This run uses the ASAP7 PDK with modified .lib files. The gates' delay, capacitance and power values were changed, so the results differ from those of the original ASAP7. The other PDK files (.lef, .gds, wire RC) are unchanged.

==> config.mk <==
export PLATFORM = asap7
export DESIGN_NAME = coin_accumulator
export DESIGN_NICKNAME = d
export VERILOG_FILES = /design/src/rtl/vend_pkg.sv /design/src/rtl/coin_accumulator_decode.sv /design/src/rtl/coin_accumulator.sv
export SDC_FILE = /design/constraint.sdc
export NUM_CORES = 1
export LEC_CHECK = 0
export BUFFER_PORTS_ARGS = -buffer_cell BUFx4_ASAP7_75t_R
export CAP_MARGIN = 20
export CORE_MARGIN = 3
export CORE_UTILIZATION = 55
export CORNER = TC
export CTS_BUF_LIST = BUFx16f_ASAP7_75t_R
export DETAILED_ROUTE_END_ITERATION = 8
export PLACE_DENSITY = 0.79
export SLEW_MARGIN = 20
export SYNTH_ARGS = -nofsm -noshare
export SYNTH_HDL_FRONTEND = slang
export SYNTH_SLANG_ARGS = --single-unit
export TC_NLDM_LIB_FILES = /design/modified/asap7sc7p5t_AO_RVT_TT_nldm_211120.lib /design/modified/asap7sc7p5t_INVBUF_RVT_TT_nldm_220122.lib /design/modified/asap7sc7p5t_OA_RVT_TT_nldm_211120.lib /design/modified/asap7sc7p5t_SIMPLE_RVT_TT_nldm_211120.lib /design/modified/asap7sc7p5t_SEQ_RVT_TT_nldm_220123.lib
==> constraint.sdc <==
# times in ps, capacitances in fF
create_clock -name clk -period 580 [get_ports clk]
set_clock_uncertainty 10 [all_clocks]
set_input_delay 0 -clock clk [delete_from_list [all_inputs] [get_ports clk]]
set_output_delay 0 -clock clk [all_outputs]
set_load 3 [all_outputs]
==> src/rtl/vend_pkg.sv <==
// Shared types and constants for the vending payment front end.
package vend_pkg;

    localparam int CREDIT_W = 5;
    localparam int PRICE_W  = 4;

    localparam logic [CREDIT_W-1:0] COIN_V1  = 5'd1;
    localparam logic [CREDIT_W-1:0] COIN_V2  = 5'd2;
    localparam logic [CREDIT_W-1:0] COIN_V5  = 5'd5;
    localparam logic [CREDIT_W-1:0] COIN_V10 = 5'd10;

    typedef enum logic [1:0] {
        ST_IDLE    = 2'd0,
        ST_COLLECT = 2'd1,
        ST_VEND    = 2'd2,
        ST_REFUND  = 2'd3
    } vend_state_e;

endpackage

==> src/rtl/coin_accumulator_decode.sv <==
// Combinational coin_type to credit-unit translation.
module coin_decode
    import vend_pkg::*;
(
    input  logic [1:0]          coin_type_i,
    output logic [CREDIT_W-1:0] coin_value_o
);

    // Map the two-bit coin code onto its credit value.
    always_comb begin
        coin_value_o = COIN_V1;
        case (coin_type_i)
            2'b00:   coin_value_o = COIN_V1;
            2'b01:   coin_value_o = COIN_V2;
            2'b10:   coin_value_o = COIN_V5;
            2'b11:   coin_value_o = COIN_V10;
            default: coin_value_o = COIN_V1;
        endcase
    end

endmodule

==> src/rtl/coin_accumulator.sv <==
// Credit accumulator and vend/refund sequencer feeding the payment comparator.
module coin_accumulator
    import vend_pkg::*;
#(
    parameter int MAX_CREDIT     = 31,
    parameter int TIMEOUT_CYCLES = 1000,
    parameter int TO_W           = 10
) (
    input  logic                clk,
    input  logic                rst_n,
    input  logic                coin_valid_i,
    input  logic [1:0]          coin_type_i,
    input  logic                cancel_i,
    input  logic                select_i,
    input  logic [PRICE_W-1:0]  price_i,
    input  logic                is_sufficient_i,
    input  logic                vend_ack_i,
    output logic [CREDIT_W-1:0] paid_o,
    output logic                coin_reject_o,
    output logic                deny_o,
    output logic                vend_req_o,
    output logic                change_valid_o,
    output logic [CREDIT_W-1:0] change_o,
    output logic                refund_valid_o
);

    localparam logic [CREDIT_W:0] MAX_CREDIT_W = (CREDIT_W+1)'(MAX_CREDIT);
    localparam logic [TO_W-1:0]   TO_LAST      = TO_W'(TIMEOUT_CYCLES - 1);

    vend_state_e          state_q;
    logic [CREDIT_W-1:0]  paid_q;
    logic [CREDIT_W-1:0]  change_q;
    logic [PRICE_W-1:0]   price_q;
    logic [TO_W-1:0]      to_q;
    logic                 coin_reject_q;
    logic                 deny_q;
    logic                 vend_req_q;
    logic                 change_valid_q;
    logic                 refund_valid_q;

    logic [CREDIT_W-1:0]  coin_value_s;
    logic [CREDIT_W:0]    sum_d;
    logic                 fits_s;
    logic                 activity_s;
    logic                 timeout_s;

    coin_decode u_decode (
        .coin_type_i  (coin_type_i),
        .coin_value_o (coin_value_s)
    );

    // Six-bit sum so an overflowing coin is detected instead of wrapping.
    always_comb begin
        sum_d      = {1'b0, paid_q} + {1'b0, coin_value_s};
        fits_s     = (sum_d <= MAX_CREDIT_W);
        activity_s = coin_valid_i | select_i | cancel_i;
        timeout_s  = (to_q == TO_LAST);
    end

    // Sequencer: state, credit, timeout count and all registered outputs.
    always_ff @(posedge clk or negedge rst_n) begin
        if (!rst_n) begin
            state_q        <= ST_IDLE;
            paid_q         <= 5'd0;
            change_q       <= 5'd0;
            price_q        <= 4'd0;
            to_q           <= '0;
            coin_reject_q  <= 1'b0;
            deny_q         <= 1'b0;
            vend_req_q     <= 1'b0;
            change_valid_q <= 1'b0;
            refund_valid_q <= 1'b0;
        end else begin
            coin_reject_q  <= 1'b0;
            deny_q         <= 1'b0;
            change_valid_q <= 1'b0;
            refund_valid_q <= 1'b0;
            case (state_q)
                ST_IDLE: begin
                    to_q <= '0;
                    if (coin_valid_i) begin
                        paid_q  <= coin_value_s;
                        state_q <= ST_COLLECT;
                    end
                end
                ST_COLLECT: begin
                    if (timeout_s || cancel_i) begin
                        coin_reject_q <= coin_valid_i;
                        to_q          <= '0;
                        state_q       <= ST_REFUND;
                    end else if (select_i && is_sufficient_i) begin
                        coin_reject_q <= coin_valid_i;
                        price_q       <= price_i;
                        vend_req_q    <= 1'b1;
                        to_q          <= '0;
                        state_q       <= ST_VEND;
                    end else begin
                        deny_q <= select_i;
                        // Deny does not block a coin arriving in the same cycle.
                        if (coin_valid_i) begin
                            if (fits_s) begin
                                paid_q <= sum_d[CREDIT_W-1:0];
                            end else begin
                                coin_reject_q <= 1'b1;
                            end
                        end
                        to_q <= activity_s ? '0 : to_q + 1'b1;
                    end
                end
                ST_VEND: begin
                    coin_reject_q <= coin_valid_i;
                    if (vend_ack_i) begin
                        change_q       <= paid_q - {1'b0, price_q};
                        change_valid_q <= 1'b1;
                        paid_q         <= 5'd0;
                        vend_req_q     <= 1'b0;
                        state_q        <= ST_IDLE;
                    end
                end
                ST_REFUND: begin
                    coin_reject_q  <= coin_valid_i;
                    change_q       <= paid_q;
                    refund_valid_q <= 1'b1;
                    paid_q         <= 5'd0;
                    state_q        <= ST_IDLE;
                end
                default: begin
                    state_q    <= ST_IDLE;
                    paid_q     <= 5'd0;
                    vend_req_q <= 1'b0;
                end
            endcase
        end
    end

    assign paid_o         = paid_q;
    assign coin_reject_o  = coin_reject_q;
    assign deny_o         = deny_q;
    assign vend_req_o     = vend_req_q;
    assign change_valid_o = change_valid_q;
    assign change_o       = change_q;
    assign refund_valid_o = refund_valid_q;

endmodule

==> asap7_excerpts/config.mk <==
# Some lines of asap7/config.mk
# The design's config.mk overrides what is set with ?=.
export DONT_USE_CELLS          = *x1p*_ASAP7* *xp*_ASAP7*
export DONT_USE_CELLS          += SDF* ICG*
export IO_PLACER_H             ?= M4
export IO_PLACER_V             ?= M5
export PLACE_DENSITY ?= 0.60
export MIN_ROUTING_LAYER       ?= M2
export MIN_CLK_ROUTING_LAYER   ?= M4
export MAX_ROUTING_LAYER       ?= M7
==> asap7_excerpts/tech.lef <==
# Some lines of asap7/lef/asap7_tech_1x_201209.lef
LAYER M1
  TYPE ROUTING ;
  DIRECTION VERTICAL ;
  PITCH 0.036 ;
  WIDTH 0.018 ;
END M1
LAYER M2
  TYPE ROUTING ;
  DIRECTION HORIZONTAL ;
  WIDTH 0.018 ;
  PITCH 0.045 0.036 ;
END M2
LAYER M3
  TYPE ROUTING ;
  DIRECTION VERTICAL ;
  PITCH 0.036 ;
  WIDTH 0.018 ;
END M3
LAYER M4
  TYPE ROUTING ;
  DIRECTION HORIZONTAL ;
  PITCH 0.048 ;
  WIDTH 0.024 ;
END M4
LAYER M5
  TYPE ROUTING ;
  DIRECTION VERTICAL ;
  PITCH 0.048 ;
  WIDTH 0.024 ;
END M5
LAYER M6
  TYPE ROUTING ;
  DIRECTION HORIZONTAL ;
  PITCH 0.064 ;
  WIDTH 0.032 ;
END M6
LAYER M7
  TYPE ROUTING ;
  DIRECTION VERTICAL ;
  PITCH 0.064 ;
  WIDTH 0.032 ;
  TYPE ROUTING ;
  DIRECTION VERTICAL ;
END M7
# Some lines of asap7/lef/asap7sc7p5t_28_R_1x_220121a.lef
SITE asap7sc7p5t
  CLASS CORE ;
  SIZE 0.054 BY 0.270 ;
END asap7sc7p5t
==> asap7_excerpts/setRC.tcl <==
# Some lines of asap7/setRC.tcl
# kohm/um and fF/um, for estimates until the routed wires are extracted.
set_layer_rc -layer M2 -resistance 4.62311E-02 -capacitance 1.84542E-01
set_layer_rc -layer M3 -resistance 3.63251E-02 -capacitance 1.53955E-01
set_layer_rc -layer M4 -resistance 2.03083E-02 -capacitance 1.89434E-01
set_layer_rc -layer M5 -resistance 1.93005E-02 -capacitance 1.71593E-01
set_layer_rc -layer M6 -resistance 1.18619E-02 -capacitance 1.76146E-01
set_layer_rc -layer M7 -resistance 1.25311E-02 -capacitance 1.47030E-01
set_wire_rc -signal -resistance 3.23151E-02 -capacitance 1.73323E-01
set_wire_rc -clock -resistance 5.13971E-02 -capacitance 1.44549E-01
==> asap7_excerpts/modified/cells.lib <==
/* modified .lib: these are not the original PDK's values */
/* An excerpt, not the whole library; the values are the modified ones that the flow read. It holds,
   for a selection of cell families, the type with the most total area after synthesis of the first
   run. Some cells of the worst setup path after synthesis of the first run are included. Some of
   that path's arcs have their delay table, with only the index points near the path's slews and
   loads. Of an arc's conditions, only those that set its delay on the path are kept. Further tables
   are examples, with their first few index points only. All files have the units and conditions of
   the first. Other cells, attributes and tables are omitted. */
/* /design/modified/asap7sc7p5t_AO_RVT_TT_nldm_211120.lib (modified) */
library (asap7sc7p5t_AO_RVT_TT_nldm_211120) {
  delay_model : table_lookup;
  capacitive_load_unit (1,ff);
  leakage_power_unit : "1pW";
  time_unit : "1ps";
  voltage_unit : "1V";
  nom_voltage : 0.7;
  lu_table_template (delay_template_7x7_x1) {
    variable_1 : input_net_transition;
    variable_2 : total_output_net_capacitance;
  }
  power_lut_template (power_template_7x7_x1) {
    variable_1 : input_transition_time;
    variable_2 : total_output_net_capacitance;
  }
  cell (AO21x1_ASAP7_75t_R) {
    area : 0.08748;
    leakage_power () {
      value : 122.546;
    }
    pin (Y) {
      direction : output;
      function : "(A1 * A2) + (B)";
      timing () {
        related_pin : "A1";
        timing_sense : positive_unate;
        timing_type : combinational;
        cell_rise (delay_template_7x7_x1) {
          index_1 ("5, 10, 20");
          index_2 ("0.72, 1.44");
          values ( \
            "10.7702, 12.8842", \
            "11.4859, 13.5988", \
            "12.8004, 14.9156" \
          );
        }
      }
      internal_power () {
        related_pin : "B";
        when : "(!A1 * !A2)";
        rise_power (power_template_7x7_x1) {
          index_1 ("5, 10");
          index_2 ("0.72, 1.44, 2.88");
          values ( \
            "0.108147, 0.112485, 0.116036", \
            "0.103696, 0.107789, 0.11147" \
          );
        }
      }
    }
    pin (A1) {
      direction : input;
      capacitance : 0.606067;
      rise_capacitance : 0.606067;
      fall_capacitance : 0.596752;
    }
    pin (A2) {
      direction : input;
      capacitance : 0.621322;
      rise_capacitance : 0.621322;
      fall_capacitance : 0.620875;
    }
    pin (B) {
      direction : input;
      capacitance : 0.622103;
      rise_capacitance : 0.615316;
      fall_capacitance : 0.622103;
    }
  }
}
/* /design/modified/asap7sc7p5t_INVBUF_RVT_TT_nldm_220122.lib (modified) */
library (asap7sc7p5t_INVBUF_RVT_TT_nldm_211120) {
  lu_table_template (delay_template_7x7_x1) {
    variable_1 : input_net_transition;
    variable_2 : total_output_net_capacitance;
  }
  cell (BUFx2_ASAP7_75t_R) {
    area : 0.0729;
    leakage_power () {
      value : 100.955;
    }
    pin (Y) {
      direction : output;
      function : "A";
      timing () {
        related_pin : "A";
        timing_sense : positive_unate;
        timing_type : combinational;
        cell_rise (delay_template_7x7_x1) {
          index_1 ("5, 10");
          index_2 ("1.44, 2.88");
          values ( \
            "10.7976, 12.9117", \
            "11.9311, 14.0007" \
          );
        }
      }
    }
    pin (A) {
      direction : input;
      capacitance : 0.614421;
      rise_capacitance : 0.614421;
      fall_capacitance : 0.614364;
    }
  }
  cell (INVx1_ASAP7_75t_R) {
    area : 0.04374;
    leakage_power () {
      value : 28.1373;
    }
    pin (Y) {
      direction : output;
      function : "!A";
      timing () {
        related_pin : "A";
        timing_sense : negative_unate;
        timing_type : combinational;
        cell_rise (delay_template_7x7_x1) {
          index_1 ("5, 10, 20");
          index_2 ("0.72, 1.44");
          values ( \
            "4.28243, 6.10158", \
            "5.3936, 7.20186", \
            "7.18778, 9.46653" \
          );
        }
      }
    }
    pin (A) {
      direction : input;
      capacitance : 0.483544;
      rise_capacitance : 0.483544;
      fall_capacitance : 0.483325;
    }
  }
}
/* /design/modified/asap7sc7p5t_OA_RVT_TT_nldm_211120.lib (modified) */
library (asap7sc7p5t_OA_RVT_TT_nldm_211120) {
  lu_table_template (delay_template_7x7_x1) {
    variable_1 : input_net_transition;
    variable_2 : total_output_net_capacitance;
  }
  cell (OA21x2_ASAP7_75t_R) {
    area : 0.10206;
    leakage_power () {
      value : 172.487;
    }
    pin (Y) {
      direction : output;
      function : "(A1 * B) + (A2 * B)";
      timing () {
        related_pin : "A1";
        timing_sense : positive_unate;
        timing_type : combinational;
        cell_rise (delay_template_7x7_x1) {
          index_1 ("5, 10");
          index_2 ("1.44, 2.88, 5.76");
          values ( \
            "17.0383, 20.0173, 25.1878", \
            "18.2668, 21.2438, 26.4079" \
          );
        }
      }
    }
    pin (A1) {
      direction : input;
      capacitance : 0.465935;
      rise_capacitance : 0.459602;
      fall_capacitance : 0.465935;
    }
    pin (A2) {
      direction : input;
      capacitance : 0.491308;
      rise_capacitance : 0.490496;
      fall_capacitance : 0.491308;
    }
    pin (B) {
      direction : input;
      capacitance : 0.481029;
      rise_capacitance : 0.481029;
      fall_capacitance : 0.474693;
    }
  }
}
/* /design/modified/asap7sc7p5t_SIMPLE_RVT_TT_nldm_211120.lib (modified) */
library (asap7sc7p5t_SIMPLE_RVT_TT_nldm_211120) {
  lu_table_template (delay_template_7x7_x1) {
    variable_1 : input_net_transition;
    variable_2 : total_output_net_capacitance;
  }
  power_lut_template (power_template_7x7_x1) {
    variable_1 : input_transition_time;
    variable_2 : total_output_net_capacitance;
  }
  cell (AND2x4_ASAP7_75t_R) {
    area : 0.1458;
    pin (Y) {
      direction : output;
      function : "(A * B)";
      timing () {
        related_pin : "B";
        timing_sense : positive_unate;
        timing_type : combinational;
        cell_rise (delay_template_7x7_x1) {
          index_1 ("5, 10, 20");
          index_2 ("2.88, 5.76");
          values ( \
            "13.0729, 15.5877", \
            "14.1252, 16.6314", \
            "16.364, 18.8637" \
          );
        }
      }
    }
    pin (A) {
      direction : input;
      capacitance : 0.869397;
      rise_capacitance : 0.869397;
      fall_capacitance : 0.850119;
    }
    pin (B) {
      direction : input;
      capacitance : 0.838454;
      rise_capacitance : 0.837633;
      fall_capacitance : 0.838454;
    }
  }
  cell (AND3x1_ASAP7_75t_R) {
    area : 0.08748;
    leakage_power () {
      value : 69.5244;
    }
    pin (Y) {
      direction : output;
      function : "(A * B * C)";
    }
    pin (A) {
      direction : input;
      capacitance : 0.501292;
      rise_capacitance : 0.500737;
      fall_capacitance : 0.501292;
    }
    pin (B) {
      direction : input;
      capacitance : 0.470063;
      rise_capacitance : 0.470063;
      fall_capacitance : 0.459936;
    }
    pin (C) {
      direction : input;
      capacitance : 0.469446;
      rise_capacitance : 0.469446;
      fall_capacitance : 0.458385;
    }
  }
  cell (FAx1_ASAP7_75t_R) {
    area : 0.20412;
    leakage_power () {
      value : 142.167;
    }
    pin (CON) {
      direction : output;
      function : "(!A * !B) + (!A * !CI) + (!B * !CI)";
      timing () {
        related_pin : "A";
        timing_sense : negative_unate;
        timing_type : combinational;
        cell_rise (delay_template_7x7_x1) {
          index_1 ("5, 10, 20");
          index_2 ("0.72, 1.44, 2.88");
          values ( \
            "13.0176, 16.8363, 24.4319", \
            "14.102, 17.9571, 25.5433", \
            "16.0422, 19.8925, 27.509" \
          );
        }
      }
    }
    pin (SN) {
      direction : output;
      function : "(A * B * !CI) + (A * !B * CI) + (!A * B * CI) + (!A * !B * !CI)";
    }
    pin (A) {
      direction : input;
      capacitance : 2.101;
      rise_capacitance : 2.09678;
      fall_capacitance : 2.101;
    }
    pin (B) {
      direction : input;
      capacitance : 2.29622;
      rise_capacitance : 2.29524;
      fall_capacitance : 2.29622;
    }
    pin (CI) {
      direction : input;
      capacitance : 1.71863;
      rise_capacitance : 1.71614;
      fall_capacitance : 1.71863;
    }
  }
  cell (NAND2x1_ASAP7_75t_R) {
    area : 0.08748;
    leakage_power () {
      value : 42.8807;
    }
    pin (Y) {
      direction : output;
      function : "(!A) + (!B)";
      timing () {
        related_pin : "A";
        timing_sense : negative_unate;
        timing_type : combinational;
        cell_rise (delay_template_7x7_x1) {
          index_1 ("5, 10");
          index_2 ("0.72, 1.44");
          values ( \
            "6.53757, 8.40502", \
            "7.61827, 9.54702" \
          );
        }
      }
      internal_power () {
        related_pin : "B";
        rise_power (power_template_7x7_x1) {
          index_1 ("5, 10, 20");
          index_2 ("0.72, 1.44");
          values ( \
            "0.1842, 0.191528", \
            "0.176954, 0.182695", \
            "0.169785, 0.174153" \
          );
        }
      }
    }
    pin (A) {
      direction : input;
      capacitance : 0.802048;
      rise_capacitance : 0.802048;
      fall_capacitance : 0.772717;
    }
    pin (B) {
      direction : input;
      capacitance : 0.802168;
      rise_capacitance : 0.800963;
      fall_capacitance : 0.802168;
    }
  }
  cell (NOR2x1_ASAP7_75t_R) {
    area : 0.08748;
    leakage_power () {
      value : 48.4171;
    }
    pin (Y) {
      direction : output;
      function : "(!A * !B)";
      timing () {
        related_pin : "A";
        timing_sense : negative_unate;
        timing_type : combinational;
        cell_rise (delay_template_7x7_x1) {
          index_1 ("5, 10, 20");
          index_2 ("0.72, 1.44");
          values ( \
            "8.64141, 11.2537", \
            "10.0414, 12.6743", \
            "12.2642, 15.1939" \
          );
        }
      }
    }
    pin (A) {
      direction : input;
      capacitance : 0.921251;
      rise_capacitance : 0.886644;
      fall_capacitance : 0.921251;
    }
    pin (B) {
      direction : input;
      capacitance : 0.935806;
      rise_capacitance : 0.935806;
      fall_capacitance : 0.933533;
    }
  }
  cell (OR2x2_ASAP7_75t_R) {
    area : 0.08748;
    pin (Y) {
      direction : output;
      function : "(A) + (B)";
      timing () {
        related_pin : "B";
        timing_sense : positive_unate;
        timing_type : combinational;
        cell_fall (delay_template_7x7_x1) {
          index_1 ("10, 20, 40");
          index_2 ("1.44, 2.88, 5.76");
          values ( \
            "25.3036, 28.8986, 34.8777", \
            "28.6878, 32.2834, 38.2676", \
            "34.9294, 38.579, 44.5936" \
          );
        }
      }
    }
    pin (A) {
      direction : input;
      capacitance : 0.506717;
      rise_capacitance : 0.495458;
      fall_capacitance : 0.506717;
    }
    pin (B) {
      direction : input;
      capacitance : 0.520764;
      rise_capacitance : 0.520764;
      fall_capacitance : 0.519559;
    }
  }
  cell (OR3x1_ASAP7_75t_R) {
    area : 0.08748;
    leakage_power () {
      value : 88.9079;
    }
    pin (Y) {
      direction : output;
      function : "(A) + (B) + (C)";
      timing () {
        related_pin : "C";
        timing_sense : positive_unate;
        timing_type : combinational;
        cell_fall (delay_template_7x7_x1) {
          index_1 ("20, 40");
          index_2 ("1.44, 2.88");
          values ( \
            "36.492, 42.7139", \
            "40.4015, 46.6664" \
          );
        }
      }
    }
    pin (A) {
      direction : input;
      capacitance : 0.591509;
      rise_capacitance : 0.591509;
      fall_capacitance : 0.589412;
    }
    pin (B) {
      direction : input;
      capacitance : 0.553062;
      rise_capacitance : 0.541743;
      fall_capacitance : 0.553062;
    }
    pin (C) {
      direction : input;
      capacitance : 0.553348;
      rise_capacitance : 0.540973;
      fall_capacitance : 0.553348;
    }
  }
  cell (TIEHIx1_ASAP7_75t_R) {
    area : 0.04374;
    leakage_power () {
      value : 0.859296;
    }
    pin (H) {
      direction : output;
      function : "1";
    }
  }
  cell (XOR2x2_ASAP7_75t_R) {
    area : 0.16038;
    leakage_power () {
      value : 148.363;
    }
    pin (Y) {
      direction : output;
      function : "(A * !B) + (!A * B)";
      timing () {
        related_pin : "B";
        timing_sense : negative_unate;
        timing_type : combinational;
        when : "A";
        cell_rise (delay_template_7x7_x1) {
          index_1 ("10, 20");
          index_2 ("1.44, 2.88");
          values ( \
            "22.6214, 25.1232", \
            "24.908, 27.4095" \
          );
        }
      }
    }
    pin (A) {
      direction : input;
      capacitance : 0.773503;
      rise_capacitance : 0.704883;
      fall_capacitance : 0.773503;
    }
    pin (B) {
      direction : input;
      capacitance : 0.816506;
      rise_capacitance : 0.816506;
      fall_capacitance : 0.810043;
    }
  }
}
/* /design/modified/asap7sc7p5t_SEQ_RVT_TT_nldm_220123.lib (modified) */
library (asap7sc7p5t_SEQ_RVT_TT_nldm_220123) {
  lu_table_template (delay_template_7x7) {
    variable_1 : input_net_transition;
    variable_2 : total_output_net_capacitance;
  }
  power_lut_template (passive_power_template_7x1) {
    variable_1 : input_transition_time;
  }
  cell (DFFASRHQNx1_ASAP7_75t_R) {
    area : 0.37908;
    leakage_power () {
      value : 216.416;
    }
    pin (QN) {
      direction : output;
      function : "IQN";
      timing () {
        related_pin : "CLK";
        timing_sense : non_unate;
        timing_type : rising_edge;
        cell_fall (delay_template_7x7) {
          index_1 ("5, 10");
          index_2 ("1.44, 2.88, 5.76");
          values ( \
            "61.621, 71.2491, 85.484", \
            "63.4494, 73.0821, 87.317" \
          );
        }
      }
    }
    pin (CLK) {
      direction : input;
      capacitance : 0.370319;
      rise_capacitance : 0.370319;
      fall_capacitance : 0.368877;
      internal_power () {
        when : "(!D * !RESETN * !SETN * !QN)";
        rise_power (passive_power_template_7x1) {
          index_1 ("5, 10, 20");
          values ( \
            "0.352458, 0.348623, 0.342181" \
          );
        }
      }
    }
    pin (D) {
      direction : input;
      capacitance : 0.449343;
      rise_capacitance : 0.449343;
      fall_capacitance : 0.447004;
    }
    pin (RESETN) {
      direction : input;
      capacitance : 0.591832;
      rise_capacitance : 0.591832;
      fall_capacitance : 0.589859;
    }
    pin (SETN) {
      direction : input;
      capacitance : 0.86356;
      rise_capacitance : 0.861792;
      fall_capacitance : 0.86356;
    }
    ff (IQN,IQNN) {
      clear : "!SETN";
      clocked_on : "CLK";
      next_state : "!D";
      preset : "!RESETN";
    }
  }
}
(results with the modified .lib)
# == Yosys cells after proc, flatten, opt, wreduce, memory -nomap -nowiden ==
# Cells that the tools add are included.
# W data, S select, Z words.
# op_classes
n_eq_ne,15
muxes,34
reduce_logical,13
order_cmp,1
addsub,3
bitwise_logic,3
# ops
operator,n
$pmux W5 S4,2
$mux W5,7
$mux W10,3
$pmux W10 S2,1
$ne A2 B2 Y1 const B,7
$mux W1,13
$add A10 B1 Y10 const B,1
$eq A10 B10 Y1 const B,1
$pmux W5 S2,1
$eq A2 B2 Y1 const B,4
$mux W2,4
$pmux W2 S4,1
$add A5 B5 Y6,1
$le A6 B5 Y1 const B,1
$reduce_and A3 Y1,2
$reduce_and A6 Y1,1
$reduce_bool A2 Y1,3
$sub A5 B4 Y5,1
$eq A2 B1 Y1 const B,2
$logic_not A2 Y1,2
$pmux W1 S2,2
$reduce_and A4 Y1,1
$ne A3 B3 Y1 const B,1
$or A1 B1 Y1,2
other kinds (5),5
# totals
inputBits,13
ff_bits,31
word_cells,79
out_inout_bits,15

# == Depth between registers and ports, before layout ==
# Gate-level depths: netlist of the first run.
# depth
depth_word,9
mapped_depth,10
ltp_nobuf,10

# == Modules after synthesis ==
# A second synthesis of the first run with hierarchy kept.
# unflattened
hier_cells,222
hier_area_um2,29.670
# by_module_without_submodules
mod,seq_area_each_um2,area_per_inst_um2,n_inst,cells_per_inst
coin_accumulator,11.751,29.160,1,216
coin_decode,0.000,0.510,1,6

# == Worst setup path before layout of the first run ==
# No wires, ideal clock.
# synth_timing
kind,reg2reg
startpoint,reg to_q[0]
endpoint,reg to_q[7]
required_ps,550.8
path_buffers,0
slack_ps,310.2
stages_incl_launch_ff,6
t_arrival_ps,240.6
period_less_slack_ps,269.8
setup_time_ps,19.2
cell_sequence,DFFASRHQNx1 OR5x1 OR3x1 OR2x2 XOR2x2 AND2x4
# synth_via
elab_chain_len,5
elab_cells_between_ends,7
cone_classes,1 x add/sub; 1 x eq/ne; 4 x mux; 1 x reduce/logical
# synth_lines
element,line,text
"start, declared",coin_accumulator.sv:34,logic [TO_W-1:0] to_q;
"start signal, assigned",coin_accumulator.sv:107,to_q <= activity_s ? '0 : to_q + 1'b1;
$add A10 B1 Y10,coin_accumulator.sv:107,
$mux W10,coin_accumulator.sv:107,
$mux W10,coin_accumulator.sv:91,end else if (select_i && is_sufficient_i) begin
$mux W10 *,coin_accumulator.sv:87,if (timeout_s || cancel_i) begin
$pmux W10 S2 *,coin_accumulator.sv:78,case (state_q)
# Mark *: on every way between the ends. The rest lies on a longest branch, timed or not.
# A chain may end at the register's enable or synchronous reset.

# == Worst setup path in the final report of the first run ==
# layout_timing
startpoint,reg state_q[1]
endpoint,reg to_q[4]
# layout_via
elab_chain_len,2
elab_cells_between_ends,4
cone_classes,1 x eq/ne; 1 x mux; 2 x reduce/logical
# layout_lines
element,line,text
"start, declared",coin_accumulator.sv:30,vend_state_e state_q;
"start signal, assigned",coin_accumulator.sv:63,state_q <= ST_IDLE;
"start signal, assigned",coin_accumulator.sv:83,state_q <= ST_COLLECT;
"start signal, assigned",coin_accumulator.sv:90,state_q <= ST_REFUND;
$eq A2 B1 Y1 / $logic_not A2 Y1 (equally long branches),coin_accumulator.sv:78,
$pmux W10 S2 / $reduce_bool A2 Y1 (equally long branches),n/a,
# Parallel ways exist; a longest one is shown, timed or not.

# == Use of the excerpt's cells after synthesis of the first run ==
# synth_cells_by_type
lib_cell,n,total_area_um2
DFFASRHQNx1,31,11.751
AO21x1,18,1.575
NAND2x1,14,1.225
INVx1,24,1.050
NOR2x1,12,1.050
AND3x1,11,0.962
OR3x1,11,0.962
OA21x2,8,0.816
XOR2x2,4,0.642
FAx1,2,0.408
BUFx2,5,0.364
AND2x4,2,0.292
OR2x2,2,0.175
TIEHIx1,1,0.044
other types (24),54,6.911
all cells,199,28.227

# == Worst setup path after synthesis of the first run, arc by arc ==
# No wires, ideal clock.
# synth_path_start
kind,reg2reg
launch_clk_at_ps,0.0
# synth_path_arcs
lib_cell,arc,edges,input_transition_ps,load_fF,cell_delay_ps,out_arrival_ps
DFFASRHQNx1,CLK to QN,rise to fall,0.0,4.26,76.2,76.2
OR5x1,D to Y,fall to fall,49.8,2.01,63.2,139.4
OR3x1,C to Y,fall to fall,27.1,1.78,39.4,178.8
OR2x2,B to Y,fall to fall,20.6,1.27,28.5,207.2
XOR2x2,B to Y,fall to rise,11.9,0.84,22.0,229.2
AND2x4,B to Y,rise to rise,6.9,0.45,11.4,240.6
# synth_path_end
t_arrival_ps,240.6
required_ps,550.8
slack_ps,310.2

(results with the modified .lib)
==> summary.txt, run 1 <==
Global route
  – Gr ovfl total: 0
  – Vias in the first global route: between 1500 and 2000
  – Pin count of the biggest net entering global routing: 32
  – Global-route usage over all layers: roughly 4.3%
  – First-pass GRT wire length: around 1000 um

Clock tree
  – CTS root buffer: BUFx16f
  – Post-CTS Setup Bufs: 0
  – Buffers from clock root to sink, at most: 2
  – Num CTS Buffers: 5
  – Clock Latency Late Sink: 25 ps
  – Clock transition at the registers of the reported paths: roughly 5.7 ps
  – H-tree Lvls: 2
  – CTS tree: done
  – Clock Sink Count: 31

Timing
  – Final clock period utilization by the worst path: between 50% and 60%
  – Hold Vio Cnt, Final: 0
  – Worst Tran Pin Value: 141 ps
  – Max Clock Freq: ~3.4 GHz
  – Final worst slack: between 200 and 300 ps
  – Hold slack: 3.04 ps
  – Final Slew Violations: 0
  – Tmin final: 295 ps
  – Max-slew headroom: ~56%
  – Setup Viol. Count Final: 0
  – Unrepaired setup endpoints after global routing: no
  – Fin Setup TNS: 0 ps

Placed design
  – Pre-CTS setup slack: roughly 290 ps
  – PortBufs: 27
  – Final HPWL DP: approximately 440 um
  – DP Area: between 30 and 40 um2
  – Placed cells: roughly 300
  – Routability-driven placement congestion ratio: between 0.5 and 0.6

Final layout
  – FILL cells: around 260
  – Fin util: between 70% and 80%
  – Area of the multi-input gates: approximately 14 um2
  – Fin nets: slightly below 300
  – Area delta synth->final: 30.4%
  – Non-Filler Instances: 334
  – Layout cell share with drive strength beyond 1: a little over a third
  – Final Cell Area: roughly 37 um2
  – Register Area: 11.8 um2
  – N_diodes: 0

Critical path
  – R2R Setup Slk: ~280 ps
  – Crit Path Class: reg -> reg
  – Critical path's slowest cell: DFFASRHQNx1
  – Cells along the critical path: INVx1 > OR3x1 > OR3x1 > NAND2x1 > AND3x1
  – Worst path bufs/invs: 1
  – R2r endpoint: to_q[4]$_DFFE_PN0P_
  – R2r startpoint: state_q[1]$_DFFE_PN0P_
  – Crit. End Element: register
  – Crit path max-delay family: flip-flops
  – Crit path arrival time: between 200 and 300 ps
  – CP max stage delay: between 100 and 150 ps
  – Crit path launch type: register
  – Cell mode on critical path: OR3x1
  – R2r worst-path depth: 5
  – WP data required: 577 ps
  – Critical path peak fanout: 18

Synth
  – Register area share after synthesis: a little over two fifths
  – Ranking of synthesized cells by area: DFFASRHQNx1 42%, AO21x1 5.6%, NAND2x1 4.3%
  – Area leader, netlist: DFFASRHQNx1
  – Syn Area/Cell: ~0.14 um2
  – Top-count cell post-synth: DFFASRHQNx1
  – Top post-synthesis cells by count: 31 x DFFASRHQNx1, 24 x INVx1, 18 x AO21x1
  – Cell variety after synth: 38
  – Most used DFF post-synth: DFFASRHQNx1
  – Post-Synthesis Cell Area: ~28 um2
  – Ys Warns: 1
  – Share of the synthesized area in the top cell type: roughly two fifths
  – Syn Inst Count: a little under 200
  – FFs w/ async S/R, synth: 100%
  – Synthesized flop and latch total: 31

Routing
  – DR vias: 2118
  – TritonRoute pass-1 iters: 2
  – DRT M2 WL: about 210 um
  – Mean routed wirelength per cell: ~1.8 um
  – Wire length on M3: 294 um
  – DRT iter0 DRCs: between 50 and 60
  – Remaining DRCs: 0
  – M4 WL post-DR: approximately 76 um
  – DR vias/cell: between 6 and 7
  – Final ANT Viol Nets: 0
  – Final WL: roughly 600 um

Flow run
  – Number of max-cap violations: 0

Die
  – Initial Util: approximately three fifths
  – Die area: around 170 um2
  – Ports: 28
  – Die H: roughly 13 um
  – Die Wd: 13.2 um
  – CORE AREA: 48.1 um2
  – Row count: 25

Power and ir drop
  – Leakage: slightly below 20 nW
  – Peak VDD IR: 2960 uV
  – Final Power: slightly above 0.4 mW
  – Pwr Density: about 11000 nW/um2

Run status
  – Status: finished clean

Hold path
  – Cell depth of the worst hold path: 4
  – Hold Path Class: in -> reg
  – HP Start: vend_ack_i
  – Hold endpoint: state_q[1]$_DFFE_PN0P_
==> cell type report <==
cell class / instances / area share, %
Clock buffer: 5 / 4.36
Clock inverter: 3 / 0.396
Inverter: 27 / 3.68
Multi-Input combinational cell: 133 / 39.2
Sequential cell: 31 / 31.9
Tap cell: 50 / 3.96
Tie cell: 31 / 3.68
Timing Repair Buffer: 54 / 12.8
==> flip-flops by register name, summed over array words and instances, names as in the netlist <==
register        count
price_q             4
paid_o              5
vend_req_o          1
change_o            5
coin_reject_o       1
refund_valid_o      1
deny_o              1
state_q             2
change_valid_o      1
to_q               10
==> per-layer routing <==
| metal | vias to the layer above | GRT usage [%] | part of all wire [%] |
|---|---|---|---|
| M5 | 0 | 1.39 | 3.2 |
| M1 | 815 | - | - |
| M2 | 1126 | 8.96 | 35 |
| M3 | 148 | 8.37 | 49 |
| M6 | 0 | 0 | 0 |
| M4 | 29 | 2.14 | 13 |
| M7 | - | 0 | 0 |
==> worst min-delay path, stage by stage <==
cell and delay, ps:
BUFx2 8, BUFx4 15, OR3x4 21, NAND2x1 5
==> cell families (layout without fill, tap and decap cells) <==
| group | after synthesis | in the layout | share of synthesized area [%] |
|---|---|---|---|
| AO/OA/AOI/OAI | 50 | 50 | 20.6 |
| XOR/XNOR | 7 | 7 | 3.98 |
| adder cells (fa/ha/maj) | 3 | 3 | 1.91 |
| buffers and inverters | 34 | 89 | 7.13 |
| flip-flops | 31 | 31 | 41.6 |
| other | 1 | 31 | 0.155 |
| AND/OR/NAND/NOR | 73 | 73 | 24.6 |
==> worst max path at each step <==
stage | startpoint | to | cells after the start
floorplan | to_q[0]$_DFFE_PN0P_ | to_q[7]$_DFFE_PN0P_ | 5
global placement | state_q[1]$_DFFE_PN0P_ | to_q[4]$_DFFE_PN0P_ | 5
global route | state_q[1]$_DFFE_PN0P_ | to_q[4]$_DFFE_PN0P_ | 5
detailed placement | state_q[1]$_DFFE_PN0P_ | to_q[4]$_DFFE_PN0P_ | 5
finish | state_q[1]$_DFFE_PN0P_ | to_q[4]$_DFFE_PN0P_ | 5
CTS | state_q[1]$_DFFE_PN0P_ | to_q[4]$_DFFE_PN0P_ | 5
==> timing repair <==
item                                    4_1_cts  5_1_grt
hold buffers                                 27        0
endpoints found under the setup margin        0        0
hold endpoints to repair                     46        0
resized for setup                             0        0
==> report_power, final <==
group | switching [mW] | internal (mW) | total [mW]
logic | 0.0806 | 0.108 | 0.188
registers | 0.0261 | 0.103 | 0.129
clock network | 0.0260 | 0.0726 | 0.0985
==> placed cells by master, fill, tap and decap left out, drive strengths merged, types with 3 or more instances in the layout <==
cell type / instances
BUF: 59
DFFASRHQN: 31
TIEHI: 31
INV: 30
AO21: 18
NAND2: 14
NOR2: 13
OR3: 12
AND3: 11
AND2: 9
OA21: 8
AND4: 5
OAI21: 5
AOI211: 4
XOR2: 4
AO221: 4
AOI21: 3
XNOR2: 3
Power figures use the tool's default switching activity.
==> run 2, diff against run 1 <==
ABC_AREA = 1   (was not set)
CORE_UTILIZATION = 53   (was 55)
clock period = 270 ps   (was 580 ps; I/O delays follow)
(results with the modified .lib)
==> run 2 against run 1 <==
Effect of this change:
- non-clock buffer count is the same
- critical endpoint is now change_o[4]$_DFFE_PN0P_
- design area grew 10%
- combinational power grew to 2.6 times the previous value
- register-to-register slack lost 250 ps
- clock power grew 120%
- critical path type unchanged
- sequential share of layout area shrank 2.9 points
- worst hold slack lost 2.1 ps
- sequential cell count is the same
- via count shrank 0.71%
- worst setup slack lost 250 ps
- cell count grew 13%
==> summary.txt, run 2 <==
Power and ir drop
  – Leakage: slightly above 20 nW
  – Peak VDD IR: about 7600 uV
  – Pwr Density: 23500 nW/um2
  – Final Power: ~0.95 mW

Synth
  – Compound-cell area share of the yosys netlist: 13.1%
  – Syn Area/Cell: about 0.13 um2
  – Area leader, netlist: DFFASRHQNx1
  – Top-count cell post-synth: INVx1
  – Share of the synthesized area in the top cell type: 37.5%
  – Syn Inst Count: between 200 and 250
  – Largest family of logic cells by synthesized area: simple AND/OR/NAND/NOR gates
  – Synthesized flop and latch total: 31
  – Adder-cell share of the synthesized area: 1.30%
  – Ys Warns: 1
  – Most used DFF post-synth: DFFASRHQNx1
  – Register area share after synthesis: 37.5%
  – Post-synthesis simple-gate area fraction: roughly a third
  – Cell variety after synth: 32
  – FFs w/ async S/R, synth: 100%
  – Post-Synthesis Cell Area: about 31 um2
  – Post-synthesis xor/xnor area fraction: about 4.6%
  – Ranking of synthesized cells by area: DFFASRHQNx1 37%, NAND2x1 9.2%, NAND3x1 6.6%
  – Top post-synthesis cells by count: 41 x INVx1, 33 x NAND2x1, 31 x DFFASRHQNx1

Clock tree
  – Hold buffer count at CTS: 22
  – Clock Sink Count: 31
  – Post-CTS Setup Bufs: 0
  – H-tree Lvls: 2
  – Buffers from clock root to sink, at most: 2
  – CTS tree: done
  – Clock Latency Late Sink: 25 ps
  – CTS root buffer: BUFx16f
  – Clock transition at the registers of the reported paths: around 5.6 ps
  – Num CTS Buffers: 5
  – Post-cts gate resize count: 0

Timing
  – Max-slew headroom: 74.0%
  – Fin Setup TNS: 0 ps
  – Hold Vio Cnt, Final: 0
  – Unrepaired setup endpoints after global routing: no
  – Tmin final: between 200 and 250 ps
  – Worst Tran Pin Value: between 80 and 90 ps
  – Final Slew Violations: 0
  – Setup Viol. Count Final: 0
  – Max Clock Freq: ~4.3 GHz
  – Final clock period utilization by the worst path: around 86%

Flow run
  – Number of max-cap violations: 0

Final layout
  – Fin nets: about 340
  – Area delta synth->final: 29.2%
  – Most common cell after layout, fill and taps aside: INVx1
  – N_diodes: 0
  – Largest register by flop count: to_q
  – Max reg flops: 10
  – Layout cell share with drive strength beyond 1: between 30% and 40%
  – Final Cell Area: a little over 40 um2
  – Most frequent cells in the layout: 42 x INVx1, 33 x NAND2x1, 31 x DFFASRHQNx1, 31 x TIEHIx1, 27 x BUFx4

Die
  – Row count: 27
  – Ports: 28
  – CORE AREA: 55.9 um2
  – Initial Util: 56.1%
  – Die Wd: 13.7 um
  – Die H: about 14 um
  – Die area: between 150 and 200 um2

Routing
  – Remaining DRCs: 0
  – DR vias/cell: approximately 5.6
  – DRT iter0 DRCs: 39
  – Final WL: just under 600 um
  – Top Layer Used: M5
  – Wire length on M3: between 200 and 300 um
  – TritonRoute pass-1 iters: 2
  – Final ANT Viol Nets: 0
  – DRT M2 WL: about 210 um
  – DR vias: between 2000 and 2500
  – M4 WL post-DR: approximately 60 um
  – Mean routed wirelength per cell: about 1.6 um

Critical path
  – Crit path max-delay family: flip-flops
  – WP data required: around 270 ps
  – Crit path arrival time: between 200 and 250 ps
  – Crit. End Element: register
  – Cells along the critical path: FAx1 > INVx1 > FAx1 > NAND2x1 > OA211x2 > XOR2x2 > AO21x2
  – Cell mode on critical path: FAx1
  – Critical path peak fanout: 4
  – CP max stage delay: 85 ps
  – Crit path launch type: register
  – Crit Path Class: reg -> reg
  – Worst path bufs/invs: 1
  – Critical path's slowest cell: DFFASRHQNx1
  – R2R Setup Slk: 38 ps

Global route
  – Pin count of the biggest net entering global routing: 32
  – Gr ovfl total: 0
  – Global-route usage over all layers: approximately 3.9%
  – First-pass GRT wire length: between 900 and 1000 um
  – Vias in the first global route: ~2100

Placed design
  – PortBufs: 27
  – DP Area: about 37 um2
  – Routability-driven placement congestion ratio: 0.542
  – Final HPWL DP: about 460 um

Hold path
  – Hold Path Class: in -> reg

Run status
  – Status: finished clean
[run 2: layout make-up]
class / instances / area [um2]
tie: 31 / 1.36
inverter: 58 / 2.86
fill: 276 / 15.4
clock inverter: 3 / 0.160
timing repair buffer: 54 / 4.80
sequential: 31 / 11.8
clock buffer: 5 / 1.60
tap: 54 / 1.57
multi-input combinational: 142 / 16.4
[run 2: report_power, final]
group	internal [mW]	switching [mW]
logic	0.251	0.244
clock network	0.156	0.0556
registers	0.221	0.0238
[run 2: logic make-up (layout without fill, tap and decap cells)]
group           Yosys count  in the layout
xor+xnor                  9              9
flops                    31             31
simple gates             91             91
other cells               1             31
buf+inv                  61            120
fa+ha+maj                 2              2
compound gates           40             40
[run 2: path summary, 6_finish.rpt]
check | startpoint | end | depth (start not counted)
min in group asynchronous | rst_n | refund_valid_o$_DFF_PN0_ | 5
max in group asynchronous | rst_n | to_q[1]$_DFFE_PN0P_ | 5
hold reg to reg | to_q[8]$_DFFE_PN0P_ | to_q[8]$_DFFE_PN0P_ | 1
hold / removal | price_i[1] | price_q[1]$_DFFE_PN0P_ | 4
setup reg to reg | paid_o[1]$_DFFE_PN0P_ | change_o[4]$_DFFE_PN0P_ | 7
setup / recovery | paid_o[1]$_DFFE_PN0P_ | change_o[4]$_DFFE_PN0P_ | 7
[run 2: per-layer routing]
layer / GRT usage, % / vias up
M1: - / 855
M2: 8.03 / 1135
M3: 7.94 / 87
M4: 1.38 / 26
M5: 1.76 / 0
M6: 0 / 0
M7: 0 / -
[run 2: worst reg2reg max path: stages (launching register included)]
cell	delay, ps
DFFASRHQNx1	85
FAx1	21
INVx1	10
FAx1	18
NAND2x1	8
OA211x2	28
XOR2x2	21
AO21x2	12
[run 2: metrics by stage]
step                      utilization [%]  hold WS (ps)  cells  setup WS [ps]
after floorplan                         -         -32.4    265           36.8
after global placement               66.5         -11.4    348           44.8
after detailed placement             66.5         -11.2    348           40.6
after CTS                            72.5        0.0850    378           38.9
after global routing                 72.5          1.42    378           32.4
final                                72.5         0.908    378           37.6
==> run 3, diff against run 2 <==
clock period = 190 ps   (was 270 ps; I/O delays follow)
(results with the modified .lib)
==> run 3 against run 2 <==
Effect of this change:
- the run now ends with setup timing unresolved
- global-route usage up 0.48 points
- design area up 10%
- die area unchanged
- via count up 11%
- cell count up 9.5%
- largest power group unchanged
==> summary.txt, run 3 (synthesized netlist as in run 2, its figures left out) <==
Clock tree
  – Buffers from clock root to sink, at most: 2
  – H-tree Lvls: 2
  – Clock Sink Count: 31
  – Num CTS Buffers: 5
  – Clock Latency Late Sink: 25 ps
  – CTS root buffer: BUFx16f
  – Clock transition at the registers of the reported paths: 6 ps
  – CTS tree: done

Critical path
  – CP max stage delay: between 50 and 60 ps
  – R2r worst-path depth: 10
  – Crit path depth: 10
  – Critical path peak fanout: 2
  – Crit path from: price_q[0]$_DFFE_PN0P_
  – WP data required: between 150 and 200 ps
  – Cells along the critical path: INVx1 > NAND2x1 > INVx2 > FAx1 > INVx1 > FAx1 > NAND2x1 > OA211x2 > XOR2x2 > AO21x2
  – Crit path arrival time: 217 ps
  – Crit. End Element: register
  – R2r startpoint: price_q[0]$_DFFE_PN0P_
  – Critical path's slowest cell: DFFASRHQNx1
  – Crit path launch type: register
  – Crit path max-delay family: flip-flops
  – Worst path bufs/invs: 3
  – Crit Path Class: reg -> reg

Die
  – Row count: 27
  – Ports: 28
  – Die Wd: 13.7 um
  – Die area: roughly 190 um2
  – Die H: about 14 um
  – Initial Util: ~56%
  – CORE AREA: approximately 56 um2

Hold path
  – Cell depth of the worst hold path: 4
  – HP Start: price_i[0]
  – Hold Path Class: in -> reg

Placed design
  – DP Area: between 40 and 50 um2
  – Final HPWL DP: just under 500 um
  – PortBufs: 27
  – Pre-CTS setup slack: -28.3 ps
  – Routability-driven placement congestion ratio: around 0.54

Power and ir drop
  – Leakage: between 20 and 30 nW
  – Pwr Density: around 33000 nW/um2
  – Peak VDD IR: approximately 11000 uV
  – Final Power: 1.45 mW

Global route
  – M3 Track Usage GR: under 10%
  – Vias in the first global route: ~2300
  – M2 Use GR: around 9.1%
  – Global-route usage over all layers: around 4.4%
  – Busiest grt layer: M3
  – Gr ovfl total: 0
  – M4 usage: 1.63%
  – Pin count of the biggest net entering global routing: 32
  – First-pass GRT wire length: roughly 1100 um

Timing
  – Max-slew headroom: 76.9%
  – Hold Vio Cnt, Final: 0
  – Worst Tran Pin Value: 74.0 ps
  – Final Slew Violations: 0
  – Tmin final: roughly 220 ps
  – Fin Setup TNS: -121 ps
  – Unrepaired setup endpoints after global routing: yes
  – Max Clock Freq: approximately 4.5 GHz
  – Final worst slack: -31.1 ps
  – Setup Viol. Count Final: 21
  – Final clock period utilization by the worst path: 116%

Routing
  – DRT iter0 DRCs: 42
  – DR vias/cell: ~5.6
  – Remaining DRCs: 0
  – Final WL: roughly 660 um
  – DR vias: between 2000 and 2500
  – Mean routed wirelength per cell: ~1.6 um
  – TritonRoute pass-1 iters: 4
  – Final ANT Viol Nets: 0

Final layout
  – Area delta synth->final: 42.1%
  – FILL cells: 250
  – N_diodes: 0
  – Layout cell share with drive strength beyond 1: a little under half
  – Max reg flops: 10
  – Area of the multi-input gates: 17.1 um2
  – Final Cell Area: between 40 and 50 um2
  – Largest register by flop count: to_q
  – Register Area: roughly 12 um2
  – Most frequent cells in the layout: 39 x BUFx3, 38 x INVx1, 31 x DFFASRHQNx1, 31 x TIEHIx1, 27 x BUFx4
  – Fin nets: 374
  – Most common cell after layout, fill and taps aside: BUFx3

Run status
  – Status: finished with violations
  – Failing checks: setup timing

Flow run
  – Number of max-cap violations: 0
==> run 3: cell types whose count changed in the layout (fill, tap and decap cells not counted), sizes merged <==
cell	previous run	this run
BUF	59	95
==> run 3: metal layers <==
metal  wire, um  part of all wire [%]  up-vias
M7            0                     0        -
M6            0                     0        0
M5           18                   2.7        0
M4           84                    13       22
M3          336                    51      132
M2          216                    33     1246
M1            -                     -      928
==> run 3: area by class of cell <==
type	count	area share (%)
well taps	54	3.53
inverters	58	6.61
clock inverters	3	0.360
multi-input cells	142	38.3
repair buffers	90	18.2
clock buffers	5	3.60
tie cells	31	3.04
flip-flops and latches	31	26.4
==> run 3: stage by stage <==
step	cells	hold WS, ps	utilization, %
2_1_floorplan	265	-32.4	-
3_3_place_gp	379	-11.7	72.2
3_5_place_dp	379	-11.3	72.2
4_1_cts	411	0.864	79.1
5_1_grt	414	0.210	79.8
6_report	414	0.477	79.8
==> run 3: timing repair <==
| item | 4_1_cts | 5_1_grt |
|---|---|---|
| resized for setup | 6 | 5 |
| hold buffers | 21 | 0 |
| hold endpoints to repair | 45 | 0 |
| endpoints found under the setup margin | 19 | 23 |
| setup buffers | 4 | 5 |
| pin swaps | 9 | 12 |
==> run 3: path summary, 6_finish.rpt <==
kind / to / slack, ps
worst max-delay path: change_o[4]$_DFFE_PN0P_ / -31
worst min-delay path: price_q[0]$_DFFE_PN0P_ / 0.5
max in group asynchronous: to_q[8]$_DFFE_PN0P_ / 140
worst max register to register: change_o[4]$_DFFE_PN0P_ / -31
worst min register to register: change_o[1]$_DFFE_PN0P_ / 49
min in group asynchronous: refund_valid_o$_DFF_PN0_ / 7
==> run 3: power breakdown <==
group          total (mW)  switching [mW]  leakage, nW  internal, mW
combinational       0.816           0.393         20.6         0.423
clock               0.300          0.0779         1.96         0.222
sequential          0.336          0.0221         3.61         0.314
==> run 3: tightest hold or removal path: stages <==
cell and delay (ps):
BUFx2 9, BUFx4 14, BUFx2 11, AO21x1 12
